### config.mk
export PLATFORM = asap7
export DESIGN_NAME = vga_grid_board
export DESIGN_NICKNAME = d
export VERILOG_FILES = /design/src/rtl/vga_grid_pkg.sv /design/src/rtl/vga_grid_board_mapper.sv /design/src/rtl/vga_grid_board.sv
export SDC_FILE = /design/constraint.sdc
export NUM_CORES = 1
export LEC_CHECK = 0
export ABC_AREA = 1
export BUFFER_PORTS_ARGS = -buffer_cell BUFx4_ASAP7_75t_R
export CORE_MARGIN = 2
export CORE_UTILIZATION = 50
export CORNER = TC
export CTS_CLUSTER_DIAMETER = 50
export DETAILED_ROUTE_END_ITERATION = 10
export HOLD_SLACK_MARGIN = 2.0
export MAX_ROUTING_LAYER = M5
export PLACE_DENSITY_LB_ADDON = 0.15
export SLEW_MARGIN = 20
export SYNTH_ARGS = -nofsm -noshare
export SYNTH_HDL_FRONTEND = slang
export SYNTH_SLANG_ARGS = --single-unit
### constraint.sdc
# times in ps, capacitances in fF
create_clock -name clk -period 800 [get_ports clk]
set_clock_uncertainty 15 [all_clocks]
set_input_delay 80 -clock clk [delete_from_list [all_inputs] [get_ports clk]]
set_output_delay 80 -clock clk [all_outputs]
set_load 10 [all_outputs]
### src/rtl/vga_grid_pkg.sv
// rtl/vga_grid_pkg.sv - shared colours, cell/FSM encodings and VGA visible-area defaults
package vga_grid_pkg;

    localparam logic [11:0] BLACK  = 12'h000;
    localparam logic [11:0] WHITE  = 12'hFFF;
    localparam logic [11:0] BLUE   = 12'h00F;
    localparam logic [11:0] RED    = 12'hF00;
    localparam logic [11:0] GRAY   = 12'h888;
    localparam logic [11:0] YELLOW = 12'hFF0;

    typedef enum logic [1:0] {
        EMPTY = 2'd0,
        SHIP  = 2'd1,
        HIT   = 2'd2,
        MISS  = 2'd3
    } cell_t;

    typedef enum logic [1:0] {
        IDLE    = 2'd0,
        FIRE_RD = 2'd1,
        FIRE_WR = 2'd2,
        CLEAR   = 2'd3
    } fsm_t;

    localparam int H_VIS_START = 144;
    localparam int V_VIS_START = 35;
    localparam int H_VIS       = 640;
    localparam int V_VIS       = 480;

endpackage

### src/rtl/vga_grid_board_mapper.sv
// rtl/vga_grid_board_mapper.sv - maps the raster position to grid cell, line and border flags
module grid_pixel_mapper
    import vga_grid_pkg::*;
#(
    parameter int GRID_COLS = 10,
    parameter int GRID_ROWS = 10,
    parameter int CELL_W    = 64,
    parameter int CELL_H    = 48,
    parameter int GRID_LEFT = H_VIS_START,
    parameter int GRID_TOP  = V_VIS_START,
    parameter int LINE_W    = 1,
    localparam int COL_W    = $clog2(GRID_COLS),
    localparam int ROW_W    = $clog2(GRID_ROWS)
) (
    input  logic             clk,
    input  logic             reset,
    input  logic [9:0]       i_hcount,
    input  logic [9:0]       i_vcount,
    output logic             o_in_grid,
    output logic             o_on_line,
    output logic             o_in_cell_border,
    output logic [COL_W-1:0] o_pix_col,
    output logic [ROW_W-1:0] o_pix_row
);

    // Column/row counters carry one extra value (GRID_COLS / GRID_ROWS) for the closing line.
    localparam int XC_W = $clog2(GRID_COLS + 1);
    localparam int YC_W = $clog2(GRID_ROWS + 1);
    localparam int XO_W = $clog2(CELL_W);
    localparam int YO_W = $clog2(CELL_H);

    // State of the previous pixel; the current pixel is derived from it by a single step.
    logic [9:0]      r_hprev;
    logic [9:0]      r_vprev;
    logic            r_x_in;
    logic [XC_W-1:0] r_x_col;
    logic [XO_W-1:0] r_x_off;
    logic            r_y_in;
    logic [YC_W-1:0] r_y_row;
    logic [YO_W-1:0] r_y_off;

    logic            w_x_in;
    logic [XC_W-1:0] w_x_col;
    logic [XO_W-1:0] w_x_off;
    logic            w_y_in;
    logic [YC_W-1:0] w_y_row;
    logic [YO_W-1:0] w_y_off;
    logic            w_x_line;
    logic            w_y_line;
    logic            w_x_band;
    logic            w_y_band;

    // Horizontal: restart at GRID_LEFT, hold on a repeated hCount, step on hCount+1, drop out on any jump.
    always_comb begin
        w_x_in  = 1'b0;
        w_x_col = '0;
        w_x_off = '0;
        if (int'(i_hcount) == GRID_LEFT) begin
            w_x_in = 1'b1;
        end else if (i_hcount == r_hprev) begin
            w_x_in  = r_x_in;
            w_x_col = r_x_col;
            w_x_off = r_x_off;
        end else if ((i_hcount == r_hprev + 10'd1) && r_x_in) begin
            if (int'(r_x_col) == GRID_COLS) begin
                if (int'(r_x_off) + 1 < LINE_W) begin
                    w_x_in  = 1'b1;
                    w_x_col = r_x_col;
                    w_x_off = r_x_off + XO_W'(1);
                end
            end else if (int'(r_x_off) == CELL_W - 1) begin
                w_x_in  = 1'b1;
                w_x_col = r_x_col + XC_W'(1);
            end else begin
                w_x_in  = 1'b1;
                w_x_col = r_x_col;
                w_x_off = r_x_off + XO_W'(1);
            end
        end
    end

    // Vertical: same stepping rule on vCount, which changes once per line.
    always_comb begin
        w_y_in  = 1'b0;
        w_y_row = '0;
        w_y_off = '0;
        if (int'(i_vcount) == GRID_TOP) begin
            w_y_in = 1'b1;
        end else if (i_vcount == r_vprev) begin
            w_y_in  = r_y_in;
            w_y_row = r_y_row;
            w_y_off = r_y_off;
        end else if ((i_vcount == r_vprev + 10'd1) && r_y_in) begin
            if (int'(r_y_row) == GRID_ROWS) begin
                if (int'(r_y_off) + 1 < LINE_W) begin
                    w_y_in  = 1'b1;
                    w_y_row = r_y_row;
                    w_y_off = r_y_off + YO_W'(1);
                end
            end else if (int'(r_y_off) == CELL_H - 1) begin
                w_y_in  = 1'b1;
                w_y_row = r_y_row + YC_W'(1);
            end else begin
                w_y_in  = 1'b1;
                w_y_row = r_y_row;
                w_y_off = r_y_off + YO_W'(1);
            end
        end
    end

    // Remember this pixel's position so the next one can be stepped from it.
    always_ff @(posedge clk or posedge reset) begin
        if (reset) begin
            r_hprev <= '0;
            r_vprev <= '0;
            r_x_in  <= 1'b0;
            r_x_col <= '0;
            r_x_off <= '0;
            r_y_in  <= 1'b0;
            r_y_row <= '0;
            r_y_off <= '0;
        end else begin
            r_hprev <= i_hcount;
            r_vprev <= i_vcount;
            r_x_in  <= w_x_in;
            r_x_col <= w_x_col;
            r_x_off <= w_x_off;
            r_y_in  <= w_y_in;
            r_y_row <= w_y_row;
            r_y_off <= w_y_off;
        end
    end

    // The closing zone only ever has offsets below LINE_W, so it always reads as a line.
    assign w_x_line = (int'(w_x_off) < LINE_W);
    assign w_y_line = (int'(w_y_off) < LINE_W);
    assign w_x_band = (int'(w_x_off) < 2 * LINE_W) || (int'(w_x_off) >= CELL_W - LINE_W);
    assign w_y_band = (int'(w_y_off) < 2 * LINE_W) || (int'(w_y_off) >= CELL_H - LINE_W);

    assign o_in_grid        = w_x_in && w_y_in;
    assign o_on_line        = o_in_grid && (w_x_line || w_y_line);
    assign o_in_cell_border = o_in_grid && !o_on_line && (w_x_band || w_y_band);
    assign o_pix_col        = w_x_col[COL_W-1:0];
    assign o_pix_row        = w_y_row[ROW_W-1:0];

endmodule

### src/rtl/vga_grid_board.sv
// rtl/vga_grid_board.sv - battleship board state engine and VGA renderer
module vga_grid_board
    import vga_grid_pkg::*;
#(
    parameter int GRID_COLS  = 10,
    parameter int GRID_ROWS  = 10,
    parameter int CELL_W     = 64,
    parameter int CELL_H     = 48,
    parameter int GRID_LEFT  = H_VIS_START,
    parameter int GRID_TOP   = V_VIS_START,
    parameter int LINE_W     = 1,
    parameter int SHOW_SHIPS = 0,
    localparam int COL_W     = $clog2(GRID_COLS),
    localparam int ROW_W     = $clog2(GRID_ROWS),
    localparam int N_CELLS   = GRID_COLS * GRID_ROWS,
    localparam int CNT_W     = $clog2(N_CELLS + 1),
    localparam int IDX_W     = $clog2(N_CELLS)
) (
    input  logic             clk,
    input  logic             reset,
    input  logic             bright,
    input  logic [9:0]       hCount,
    input  logic [9:0]       vCount,
    input  logic             btn_up,
    input  logic             btn_down,
    input  logic             btn_left,
    input  logic             btn_right,
    input  logic             btn_fire,
    input  logic             clear,
    input  logic             place_we,
    input  logic [COL_W-1:0] place_col,
    input  logic [ROW_W-1:0] place_row,
    output logic [11:0]      rgb,
    output logic [15:0]      score,
    output logic [CNT_W-1:0] ships_left,
    output logic             busy,
    output logic             shot_done,
    output logic             shot_hit,
    output logic             game_over
);

    fsm_t             r_state;
    fsm_t             w_state_nx;
    cell_t            r_cells [N_CELLS];
    cell_t            r_rd_cell;
    logic [COL_W-1:0] r_cur_col;
    logic [ROW_W-1:0] r_cur_row;
    logic [IDX_W-1:0] r_clr_idx;
    logic [15:0]      r_score;
    logic [CNT_W-1:0] r_ships;
    logic             r_shot_done;
    logic             r_shot_hit;
    logic [11:0]      r_rgb;

    logic [IDX_W-1:0] w_cur_idx;
    logic [IDX_W-1:0] w_place_idx;
    logic             w_place_rng;
    logic             w_place_ok;
    logic             w_place_go;
    logic             w_wr_en;
    logic [IDX_W-1:0] w_wr_idx;
    cell_t            w_wr_val;
    logic             w_hit;
    logic             w_shot_end;
    logic             w_clr_last;

    logic             w_in_grid;
    logic             w_on_line;
    logic             w_border;
    logic [COL_W-1:0] w_pix_col;
    logic [ROW_W-1:0] w_pix_row;
    int               w_pix_idx;
    cell_t            w_pix_cell;
    logic [11:0]      w_rgb_nx;

    assign w_cur_idx   = IDX_W'(int'(r_cur_row) * GRID_COLS + int'(r_cur_col));
    assign w_place_rng = (int'(place_col) < GRID_COLS) && (int'(place_row) < GRID_ROWS);
    assign w_place_idx = w_place_rng ? IDX_W'(int'(place_row) * GRID_COLS + int'(place_col)) : '0;
    assign w_place_ok  = w_place_rng && (r_cells[w_place_idx] == EMPTY);

    assign busy       = (r_state != IDLE);
    assign game_over  = (r_ships == '0) && (r_score != 16'd0);
    assign score      = r_score;
    assign ships_left = r_ships;
    assign shot_done  = r_shot_done;
    assign shot_hit   = r_shot_hit;
    assign rgb        = r_rgb;

    // FSM state register.
    always_ff @(posedge clk or posedge reset) begin
        if (reset) begin
            r_state <= IDLE;
        end else begin
            r_state <= w_state_nx;
        end
    end

    // Next state plus the single cell-write port and counter strobes it drives.
    always_comb begin
        w_state_nx = r_state;
        w_place_go = 1'b0;
        w_wr_en    = 1'b0;
        w_wr_idx   = w_cur_idx;
        w_wr_val   = EMPTY;
        w_hit      = 1'b0;
        w_shot_end = 1'b0;
        w_clr_last = 1'b0;
        case (r_state)
            IDLE: begin
                if (clear) begin
                    w_state_nx = CLEAR;
                end else if (btn_fire && !game_over) begin
                    w_state_nx = FIRE_RD;
                end else if (place_we && w_place_ok) begin
                    w_wr_en    = 1'b1;
                    w_wr_idx   = w_place_idx;
                    w_wr_val   = SHIP;
                    w_place_go = 1'b1;
                end
            end
            FIRE_RD: begin
                w_state_nx = FIRE_WR;
            end
            FIRE_WR: begin
                w_state_nx = IDLE;
                w_shot_end = 1'b1;
                case (r_rd_cell)
                    SHIP: begin
                        w_wr_en  = 1'b1;
                        w_wr_val = HIT;
                        w_hit    = 1'b1;
                    end
                    EMPTY: begin
                        w_wr_en  = 1'b1;
                        w_wr_val = MISS;
                    end
                    default: w_wr_en = 1'b0;
                endcase
            end
            CLEAR: begin
                w_wr_en  = 1'b1;
                w_wr_idx = r_clr_idx;
                w_wr_val = EMPTY;
                if (int'(r_clr_idx) == N_CELLS - 1) begin
                    w_clr_last = 1'b1;
                    w_state_nx = IDLE;
                end
            end
            default: w_state_nx = IDLE;
        endcase
    end

    // Cell array with its one write port.
    always_ff @(posedge clk or posedge reset) begin
        if (reset) begin
            for (int i = 0; i < N_CELLS; i++) begin
                r_cells[i] <= EMPTY;
            end
        end else if (w_wr_en) begin
            r_cells[w_wr_idx] <= w_wr_val;
        end
    end

    // Shot latch, wipe index, score/ship counters and shot result pulse.
    always_ff @(posedge clk or posedge reset) begin
        if (reset) begin
            r_rd_cell   <= EMPTY;
            r_clr_idx   <= '0;
            r_score     <= 16'd0;
            r_ships     <= '0;
            r_shot_done <= 1'b0;
            r_shot_hit  <= 1'b0;
        end else begin
            if (r_state == FIRE_RD) begin
                r_rd_cell <= r_cells[w_cur_idx];
            end
            r_clr_idx <= (r_state == CLEAR) ? r_clr_idx + IDX_W'(1) : '0;
            if (w_clr_last) begin
                r_score <= 16'd0;
                r_ships <= '0;
            end else if (w_hit) begin
                if (r_score != 16'hFFFF) begin
                    r_score <= r_score + 16'd1;
                end
                r_ships <= r_ships - CNT_W'(1);
            end else if (w_place_go) begin
                r_ships <= r_ships + CNT_W'(1);
            end
            r_shot_done <= w_shot_end;
            r_shot_hit  <= w_hit;
        end
    end

    // Cursor moves only in IDLE; opposite buttons on one axis cancel.
    always_ff @(posedge clk or posedge reset) begin
        if (reset) begin
            r_cur_col <= '0;
            r_cur_row <= '0;
        end else if (r_state == IDLE) begin
            if (btn_left && !btn_right) begin
                r_cur_col <= (r_cur_col == '0) ? COL_W'(GRID_COLS - 1) : r_cur_col - COL_W'(1);
            end else if (btn_right && !btn_left) begin
                r_cur_col <= (int'(r_cur_col) == GRID_COLS - 1) ? '0 : r_cur_col + COL_W'(1);
            end
            if (btn_up && !btn_down) begin
                r_cur_row <= (r_cur_row == '0) ? ROW_W'(GRID_ROWS - 1) : r_cur_row - ROW_W'(1);
            end else if (btn_down && !btn_up) begin
                r_cur_row <= (int'(r_cur_row) == GRID_ROWS - 1) ? '0 : r_cur_row + ROW_W'(1);
            end
        end
    end

    grid_pixel_mapper #(
        .GRID_COLS (GRID_COLS),
        .GRID_ROWS (GRID_ROWS),
        .CELL_W    (CELL_W),
        .CELL_H    (CELL_H),
        .GRID_LEFT (GRID_LEFT),
        .GRID_TOP  (GRID_TOP),
        .LINE_W    (LINE_W)
    ) u_mapper (
        .clk              (clk),
        .reset            (reset),
        .i_hcount         (hCount),
        .i_vcount         (vCount),
        .o_in_grid        (w_in_grid),
        .o_on_line        (w_on_line),
        .o_in_cell_border (w_border),
        .o_pix_col        (w_pix_col),
        .o_pix_row        (w_pix_row)
    );

    assign w_pix_idx  = int'(w_pix_row) * GRID_COLS + int'(w_pix_col);
    assign w_pix_cell = (w_in_grid && !w_on_line && (w_pix_idx < N_CELLS)) ?
                        r_cells[IDX_W'(w_pix_idx)] : EMPTY;

    // Pixel colour by render priority.
    always_comb begin
        w_rgb_nx = BLACK;
        if (!bright) begin
            w_rgb_nx = BLACK;
        end else if (w_border && (w_pix_col == r_cur_col) && (w_pix_row == r_cur_row)) begin
            w_rgb_nx = YELLOW;
        end else if (w_on_line) begin
            w_rgb_nx = WHITE;
        end else if (w_in_grid) begin
            case (w_pix_cell)
                HIT:     w_rgb_nx = RED;
                MISS:    w_rgb_nx = WHITE;
                SHIP:    w_rgb_nx = (SHOW_SHIPS != 0) ? GRAY : BLUE;
                default: w_rgb_nx = BLUE;
            endcase
        end
    end

    // One-cycle registered pixel output.
    always_ff @(posedge clk or posedge reset) begin
        if (reset) begin
            r_rgb <= BLACK;
        end else begin
            r_rgb <= w_rgb_nx;
        end
    end

endmodule
==> results of run 1 <==
==> worst max path at each step <==
stage,startpoint,to,slack (ps),cells after the start
finish,u_mapper.r_hprev[0],rgb[7],36,22
global route,u_mapper.r_hprev[0],rgb[7],0.6,23
CTS,u_mapper.r_hprev[0],rgb[7],35,22
detailed placement,place_row[2],r_cells[189],28,24
global placement,place_row[2],r_cells[173],37,24
floorplan,place_col[2],r_cells[92],97,22
==> final cells by class <==
class / instances / area (um2) / share of cell area, %
tap: 261 / 7.611 / 1.752
sequential: 289 / 109.6 / 25.21
inverter: 407 / 18.08 / 4.161
clock inverter: 2 / 0.1895 / 0.04362
timing repair buffer: 217 / 22.93 / 5.278
multi-input combinational: 2371 / 255.5 / 58.79
tie: 289 / 12.64 / 2.909
clock buffer: 32 / 8.034 / 1.849
==> logic make-up (layout without fill, tap and decap cells) <==
family	count (synthesis)	in the layout	synth area share, %
flip-flops	289	289	27.34
AO/OA/AOI/OAI	941	941	25.65
XOR/XNOR	77	77	3.082
AND/OR/NAND/NOR	1346	1346	34.65
buffers and inverters	622	658	8.907
other	1	289	0.01092
adder cells (fa/ha/maj)	7	7	0.3566
==> flip-flops by register name, indices dropped and copies added, names as in the netlist, 2 cells and up <==
signal	count
r_state	2
u_mapper.r_y_row	4
r_cells	200
u_mapper.r_x_off	6
u_mapper.r_vprev	10
r_cur_row	4
u_mapper.r_x_col	4
u_mapper.r_hprev	10
u_mapper.r_y_off	6
ships_left	7
rgb	3
score	16
r_clr_idx	7
r_cur_col	4
r_rd_cell	2
==> what timing repair did <==
item	in CTS	in global routing
hold endpoints to repair	30	0
setup buffers	0	3
endpoints found under the setup margin	0	3
gates resized for setup	0	1
hold buffers	42	0
==> layer usage <==
layer	part of all wire [%]	GRT usage (%)
M7	0	-
M2	34	28.23
M5	2.5	1.874
M3	52	27.70
M6	0	-
M4	12	2.987
==> power groups by stage <==
stage	clock network (mW)	registers, mW	logic, mW
after detailed placement	0	0.252	0.117
after floorplan	0	0.251	0.0954
after CTS	0.379	0.246	0.120
final	0.376	0.245	0.123
after global routing	0.391	0.245	0.128
after global placement	0	0.252	0.116
==> critical path, delay by kind of cell, from the launching register on <==
kind                     cells  cell delay (ps)
AO/OA/AOI/OAI                5              120
adder cells (fa/ha/maj)      1               76
buffers and inverters        2              105
flip-flops                   1               79
AND/OR/NAND/NOR             14              315
==> layout by cell type, fill, tap and decap left out, types with 13 or more instances in the layout <==
cell / count
AND4x1: 23
BUFx16f: 18
XOR2x2: 62
AOI21x1: 80
NAND2x2: 20
INVx1: 397
TIEHIx1: 289
BUFx4: 77
OR3x1: 66
NAND2x1: 483
AND3x1: 75
BUFx2: 45
NOR2x1: 300
DFFASRHQNx1: 289
OA21x2: 92
BUFx3: 52
AO21x1: 237
XNOR2x2: 15
NAND3x1: 229
OA211x2: 26
NOR3x1: 13
AND2x2: 89
NOR2x2: 27
BUFx6f: 41
OAI21x1: 464
==> flow_summary.ini, run 1 <==
[status]
status = complete, no violations

[setup_path]
rr_startpoint = u_mapper.r_hprev[0]
r2r_slack_ps = 36
crit_chain = NOR2x1, NAND2x1, NOR2x1, NAND2x1, OR2x2, NAND2x1, NOR3x1, NAND2x1, AO21x1, INVx1, FAx1, BUFx4, OAI21x1, AOI21x1, OAI21x1, NAND2x1, NOR2x1, NOR2x1, NOR2x1, NOR2x1, OAI21x1, NOR2x1
path_max_fanout = 28
slowest_delay_ps = 80
rr_endpoint = rgb[7]
cp.required_ps = 858
startpoint_type = flip-flop
cpMostUsedCell = NOR2x1
crit_arrival_ps = 823
r2r_cells = 22
slowest_stage = BUFx4
crit_path_end_kind = flip-flop
crit_type = reg -> reg

[routing]
wl_m2_um = 3841
vias = 30940
wl_m4_um = 1291
drt-initial-drc-count = 589
wl_m3_um = 5797
drtPass1Iterations = 5
drtAntennaViolNets = 0
vias_per_cell = 7.999
drt-total-wl_um = 11220
wl_per_cell_um = 2.900
drc = 0

[pwr]
power_frac_comb_pct = 16.5
vdd_drop_max_mv = 1.382
p_seq_share_pct = 33.0
net-switching-power_uw = 245.1
power_per_cell_area_nw_per_um2 = 1713
internal-power_uw = 498.7
power_frac_clock_pct = 50.5
power_uw = 744.2
power_leakage_nw = 373.8
swShare_pct = 32.94

[sta]
setup_ws_ps = 35.71
setup_viol = 0
min_period_over_period_pct = 95.54
report.final.slew_viol_count = 0
worst_pin_slew_ps = 290.7
hold_slack_ps = 12.26
tns_ps = 0
slew_headroom_pct = 9.166
rsz0062_at_grt = false
hold_violations = 0
finalCriticalPeriod_ps = 764.3
fmax_ghz = 1.308

[synth]
yosys_warnings = 1
synth_top_cells_by_count = NAND2x1, OAI21x1, INVx1
yosysTopAreaCell = DFFASRHQNx1
yosysTopAreaCellShare_pct = 27.34
synthTopCellsByArea = DFFASRHQNx1, OAI21x1, NAND2x1, NAND3x1, NOR2x1
synthCells = 3283
syn_area_per_cell_um2 = 0.1221
synth_cell_types = 43
synthesis.area_um2 = 400.7
synthFlopType = DFFASRHQNx1
synth-async-reset-ratio_pct = 100.0
post-synth-top-count-cell = NAND2x1
ys_seq_area_share_pct = 27.34
ys_ff_latch = 289

[floorplan]
fp.dieH_um = 32.31
coreArea_um2 = 793.0
io_pins = 77
die_x_um = 32.31
start_util_pct = 50.53
fp-row-count = 104
die-area_um2 = 1044

[grt]
grt_pass1_vias = 27890
grt_use_total_pct = 16.41
grt_pass1_wl_um = 16550
grt_overflow_total = 0
grt_max_degree = 100

[clock_network]
cts_max_level = 1
cts_root_buf = BUFx8
clk_latency_ps = 96
tritoncts = built
clock_path_buffers = 3
cts_inserted_buffers = 20
clkTransAtPathRegs_ps = 18
cts.sinks = 289

[place]
gp_congestion = 0.6933
hpwl_um = 7726
portBuffers = 76
placedCellCount = 3787
dpl_cell_area_um2 = 422.1
place_ws_ps = 27.92

[cells_and_area]
final_util_pct = 54.79
synthToLayoutAreaGrowth_pct = 8.427
layout-drive-gt1-share_pct = 16.66
fin_area_um2 = 434.5
fillCellCount = 4307
fin_nets = 3640
finalNonFillerCells = 3868
diodes = 0

[job]
maxCapViolCount = 0

[worst_hold_path]
hold_class = in -> async
Power figures use the tool's default switching activity.
==> inputs of run 2 (changes only) <==
--- a/config.mk
+++ b/config.mk
@@ -7,7 +7,7 @@
 export LEC_CHECK = 0
 export ABC_AREA = 1
 export BUFFER_PORTS_ARGS = -buffer_cell BUFx4_ASAP7_75t_R
-export CORE_MARGIN = 2
+export CORE_MARGIN = 0.75
 export CORE_UTILIZATION = 50
 export CORNER = TC
 export CTS_CLUSTER_DIAMETER = 50
==> flow_summary.ini, run 2 (synthesis gave the netlist of run 1 again) <==
[status]
status = complete, no violations

[setup_path]
slowest_stage = DFFASRHQNx1
slowest_delay_ps = 91
startpoint_type = flip-flop
crit_type = reg -> reg
crit_path_end_kind = flip-flop
cpMostUsedCell = NOR2x1
crit_arrival_ps = 818
crit_chain = NOR2x1, NAND2x1, NOR2x1, NAND3x1, AOI21x1, INVx1, NOR2x1, BUFx3, AOI21x1, NOR2x1, OAI21x1, AOI21x1, NOR2x1, BUFx3, OAI21x1, NAND2x1, NOR2x1, NOR2x1, OAI21x1, NOR2x1, OAI21x1, NOR2x1
cp.required_ps = 860
path_max_fanout = 12

[cells_and_area]
final_cell_mix = NAND2x1, OAI21x1, INVx1
fillCellCount = 4284
diodes = 0
largest_reg_flops = 200
multi_input_area_um2 = 255.5
fin_nets = 3629
final_common_cell = NAND2x1
layout-drive-gt1-share_pct = 16.43
largest-register = r_cells
synthToLayoutAreaGrowth_pct = 8.176
regArea_um2 = 109.6

[worst_hold_path]
hold_class = in -> async

[place]
gp_congestion = 0.6953
hpwl_um = 7504
portBuffers = 76

[clock_network]
clk_latency_ps = 98
cts_max_level = 1
clock_path_buffers = 3
cts_root_buf = BUFx8
cts_resized = 0
cts_inserted_buffers = 20
tritoncts = built
cts.sinks = 289
clkTransAtPathRegs_ps = 18

[grt]
grt_pass1_wl_um = 16270
grt_pass1_vias = 27645
grt_use_total_pct = 19.05
grt_max_degree = 113
grt_overflow_total = 0

[floorplan]
die-area_um2 = 888.6
io_pins = 77
start_util_pct = 50.43
coreArea_um2 = 794.6
fp-row-count = 104
fp.dieH_um = 29.81
die_x_um = 29.81

[routing]
drtPass1Iterations = 4
wl_m2_um = 3880
vias = 31040
drc = 0
drt-total-wl_um = 11000
wl_m3_um = 5689
highest_layer = M5
wl_m4_um = 1242
drt-initial-drc-count = 697
drtAntennaViolNets = 0
vias_per_cell = 8.046
wl_per_cell_um = 2.851

[sta]
hold_violations = 0
fmax_ghz = 1.320
hold_slack_ps = 7.839
rsz0062_at_grt = false
min_period_over_period_pct = 94.69
report.final.slew_viol_count = 0
tns_ps = 0
finalCriticalPeriod_ps = 757.6
slew_headroom_pct = 21.00
setup_viol = 0
worst_pin_slew_ps = 252.8

[pwr]
power_per_cell_area_nw_per_um2 = 1706
power_uw = 739.4
vdd_drop_max_mv = 1.399
power_leakage_nw = 372.5

[job]
maxCapViolCount = 0
==> run 2: cell types whose count changed in the layout (fill, tap and decap cells not counted), sizes merged <==
cell,before,now
INV,409,412
BUF,249,236
==> run 2: final timing paths <==
check	startpoint	endpoint	slack [ps]	cells past startpoint
worst max-delay path	u_mapper.r_vprev[0]	rgb[7]	42	22
worst min-delay path	reset	r_cells[145]	8	3
worst max register to register	u_mapper.r_vprev[0]	rgb[7]	42	22
worst min register to register	ships_left[1]	ships_left[1]	41	1
max in group asynchronous	reset	r_cells[66]	563	5
min in group clk	bright	rgb[10]	12	4
==> run 2: final cells by class <==
type | instances | area share (%)
sequential | 289 | 25.27
inverter | 407 | 4.171
tap | 261 | 1.756
clock buffer | 30 | 1.759
clock inverter | 5 | 0.1043
multi-input combinational | 2371 | 58.93
tie | 289 | 2.916
timing repair buffer | 206 | 5.092
==> run 2: through the flow <==
step           worst slack [ps]  area [um2]  util (%)  instances
4_1_cts                   22.33       431.9     54.36       3853
3_5_place_dp              25.23       420.8     52.95       3776
6_report                  42.45       433.5     54.56       3858
5_1_grt                   19.40       433.5     54.56       3858
3_3_place_gp              31.82       420.8     52.95       3776
2_1_floorplan             96.71       413.3         -       3571
==> run 2: layer usage <==
metal / GRT usage [%] / vias up
M5: 1.553 / 0
M7: - / -
M4: 2.891 / 168
M1: - / 11034
M2: 34.09 / 17695
M6: - / 0
M3: 32.06 / 2143
==> run 2: worst max-delay path, delay by kind of cell, from the launching register on <==
kind            cells  cell delay [ps]
compound gates      7              158
flops               1               91
buf+inv             3              122
simple gates       12              338
==> run 2: power by group <==
| group | switching [mW] | internal (mW) | leakage (nW) | total, mW |
|---|---|---|---|---|
| logic | 0.0767 | 0.0455 | 318 | 0.122 |
| registers | 0.00213 | 0.243 | 42.0 | 0.245 |
| clock network | 0.171 | 0.200 | 12.2 | 0.371 |
==> run 2: repair_timing <==
action                     CTS  global route
hold buffers                42             0
setup buffers                0             2
hold endpoints to repair    42             0
setup endpoints to repair    0             3
==> inputs of run 3 (changes only) <==
--- a/config.mk
+++ b/config.mk
@@ -8,7 +8,7 @@
 export ABC_AREA = 1
 export BUFFER_PORTS_ARGS = -buffer_cell BUFx4_ASAP7_75t_R
 export CORE_MARGIN = 0.75
-export CORE_UTILIZATION = 50
+export CORE_UTILIZATION = 55
 export CORNER = TC
 export CTS_CLUSTER_DIAMETER = 50
 export DETAILED_ROUTE_END_ITERATION = 10
==> flow_summary.ini, run 3 (synthesis gave the netlist of run 1 again) <==
[pwr]
swShare_pct = 34.27
power_leakage_nw = 367.1
power_frac_clock_pct = 50.0
p_seq_share_pct = 33.4
internal-power_uw = 481.9
vdd_drop_max_mv = 1.981
power_per_cell_area_nw_per_um2 = 1700
net-switching-power_uw = 251.4
power_uw = 733.7
power_frac_comb_pct = 16.6

[grt]
grt_use_total_pct = 20.39
grt_pass1_wl_um = 15870
grt_max_degree = 101
grt_overflow_total = 0
grt_pass1_vias = 27758

[setup_path]
cpMostUsedCell = NOR2x1
startpoint_type = flip-flop
slowest_delay_ps = 86
path_max_fanout = 10
slowest_stage = FAx1
crit_chain = XOR2x2, NAND2x1, NOR3x1, NAND2x1, NOR2x1, INVx1, NAND2x1, NAND2x1, NOR2x1, NAND2x1, NOR2x1, FAx1, INVx2, OAI21x1, AOI21x1, OAI21x1, NAND2x1, NOR2x1, NOR2x1, NOR2x1, NOR2x1, OAI21x1, NOR2x1
crit_type = reg -> reg
cp.required_ps = 860
crit_path_end_kind = flip-flop
crit_arrival_ps = 789

[sta]
slew_headroom_pct = 16.57
report.final.slew_viol_count = 0
hold_slack_ps = 9.332
hold_violations = 0
tns_ps = 0
finalCriticalPeriod_ps = 729.3
setup_viol = 0
rsz0062_at_grt = false
min_period_over_period_pct = 91.17
worst_pin_slew_ps = 267.0
fmax_ghz = 1.371

[cells_and_area]
layout-drive-gt1-share_pct = 16.36
largest_reg_flops = 200
final_cell_mix = NAND2x1, OAI21x1, INVx1
fin_nets = 3626
finalNonFillerCells = 3842
diodes = 0
synthToLayoutAreaGrowth_pct = 7.728
final_common_cell = NAND2x1
largest-register = r_cells
fin_area_um2 = 431.7

[routing]
drtAntennaViolNets = 0
vias = 30764
wl_m3_um = 5488
wl_m2_um = 3494
drt-initial-drc-count = 543
vias_per_cell = 8.007
drtPass1Iterations = 7
wl_per_cell_um = 2.759
wl_m4_um = 1311
drt-total-wl_um = 10600
drc = 0

[floorplan]
fp-row-count = 99
fp.dieH_um = 28.49
die-area_um2 = 811.8
io_pins = 77
die_x_um = 28.49
coreArea_um2 = 720.3
start_util_pct = 55.64

[place]
placedCellCount = 3765
portBuffers = 76
hpwl_um = 7344
dpl_cell_area_um2 = 420.2
gp_congestion = 0.6858

[clock_network]
clkTransAtPathRegs_ps = 17
clk_latency_ps = 96
cts_root_buf = BUFx8
tritoncts = built
cts.sinks = 289
post-cts-setup-buffers = 0
clock_path_buffers = 3
cts_inserted_buffers = 20
cts_max_level = 1

[status]
status = complete, no violations

[job]
maxCapViolCount = 0

[worst_hold_path]
hold_class = in -> async
run 3: cell count changes in the layout (fill, tap and decap cells not counted), sizes merged:
| cell | change |
|---|---|
| INV | +2 |
| CKINVDC | +2 |
| BUF | -7 |
run 3: path summary, 6_finish.rpt:
path | startpoint | to | slack (ps) | cells after the start
min in group clk | bright | rgb[10] | 13 | 4
worst min register to register | ships_left[1] | ships_left[1] | 42 | 1
worst max-delay path | u_mapper.r_hprev[6] | rgb[7] | 71 | 23
max in group asynchronous | reset | r_cells[174] | 575 | 4
worst min-delay path | reset | u_mapper.r_hprev[7] | 9 | 3
worst max register to register | u_mapper.r_hprev[6] | rgb[7] | 71 | 23
run 3: power groups by stage:
stage | logic, mW | clock network (mW) | registers, mW
after floorplan | 0.0954 | 0 | 0.251
after global placement | 0.116 | 0 | 0.251
after detailed placement | 0.117 | 0 | 0.251
after CTS | 0.121 | 0.367 | 0.245
after global routing | 0.127 | 0.381 | 0.245
final | 0.122 | 0.367 | 0.245
run 3: metrics by stage:
step                      util [%]  setup slack, ps
after floorplan                  -            96.71
after global placement       58.34            31.71
after detailed placement     58.34            21.74
after CTS                    59.94            76.80
after global routing         59.94            40.20
final                        59.94            70.67
run 3: what timing repair did:
action,in CTS,in global routing
hold buffers,42,0
resized for setup,0,0
endpoints found under the hold margin,47,0
run 3: worst max-delay path: cells and delay by family, from the launching register on:
family          cells  cell delay [ps]
fa+ha+maj           1               86
flops               1               84
buf+inv             2               91
xor+xnor            1               47
simple gates       15              289
compound gates      4               78
run 3: per-layer routing:
| metal | track usage [%] | vias to the layer above | part of all wire (%) |
|---|---|---|---|
| M1 | - | 11027 | - |
| M2 | 35.52 | 17243 | 33 |
| M3 | 34.45 | 2234 | 52 |
| M4 | 3.191 | 260 | 12 |
| M5 | 2.642 | 0 | 2.9 |
| M6 | - | 0 | 0 |
| M7 | - | - | 0 |
run 3: final cells by class:
type	instances	area, um2
fillers	3956	288.6
well taps	248	7.232
repair buffers	203	20.30
flip-flops and latches	289	109.6
tie cells	289	12.64
clock inverters	9	1.268
multi-input cells	2371	255.5
inverters	407	18.08
clock buffers	26	7.173
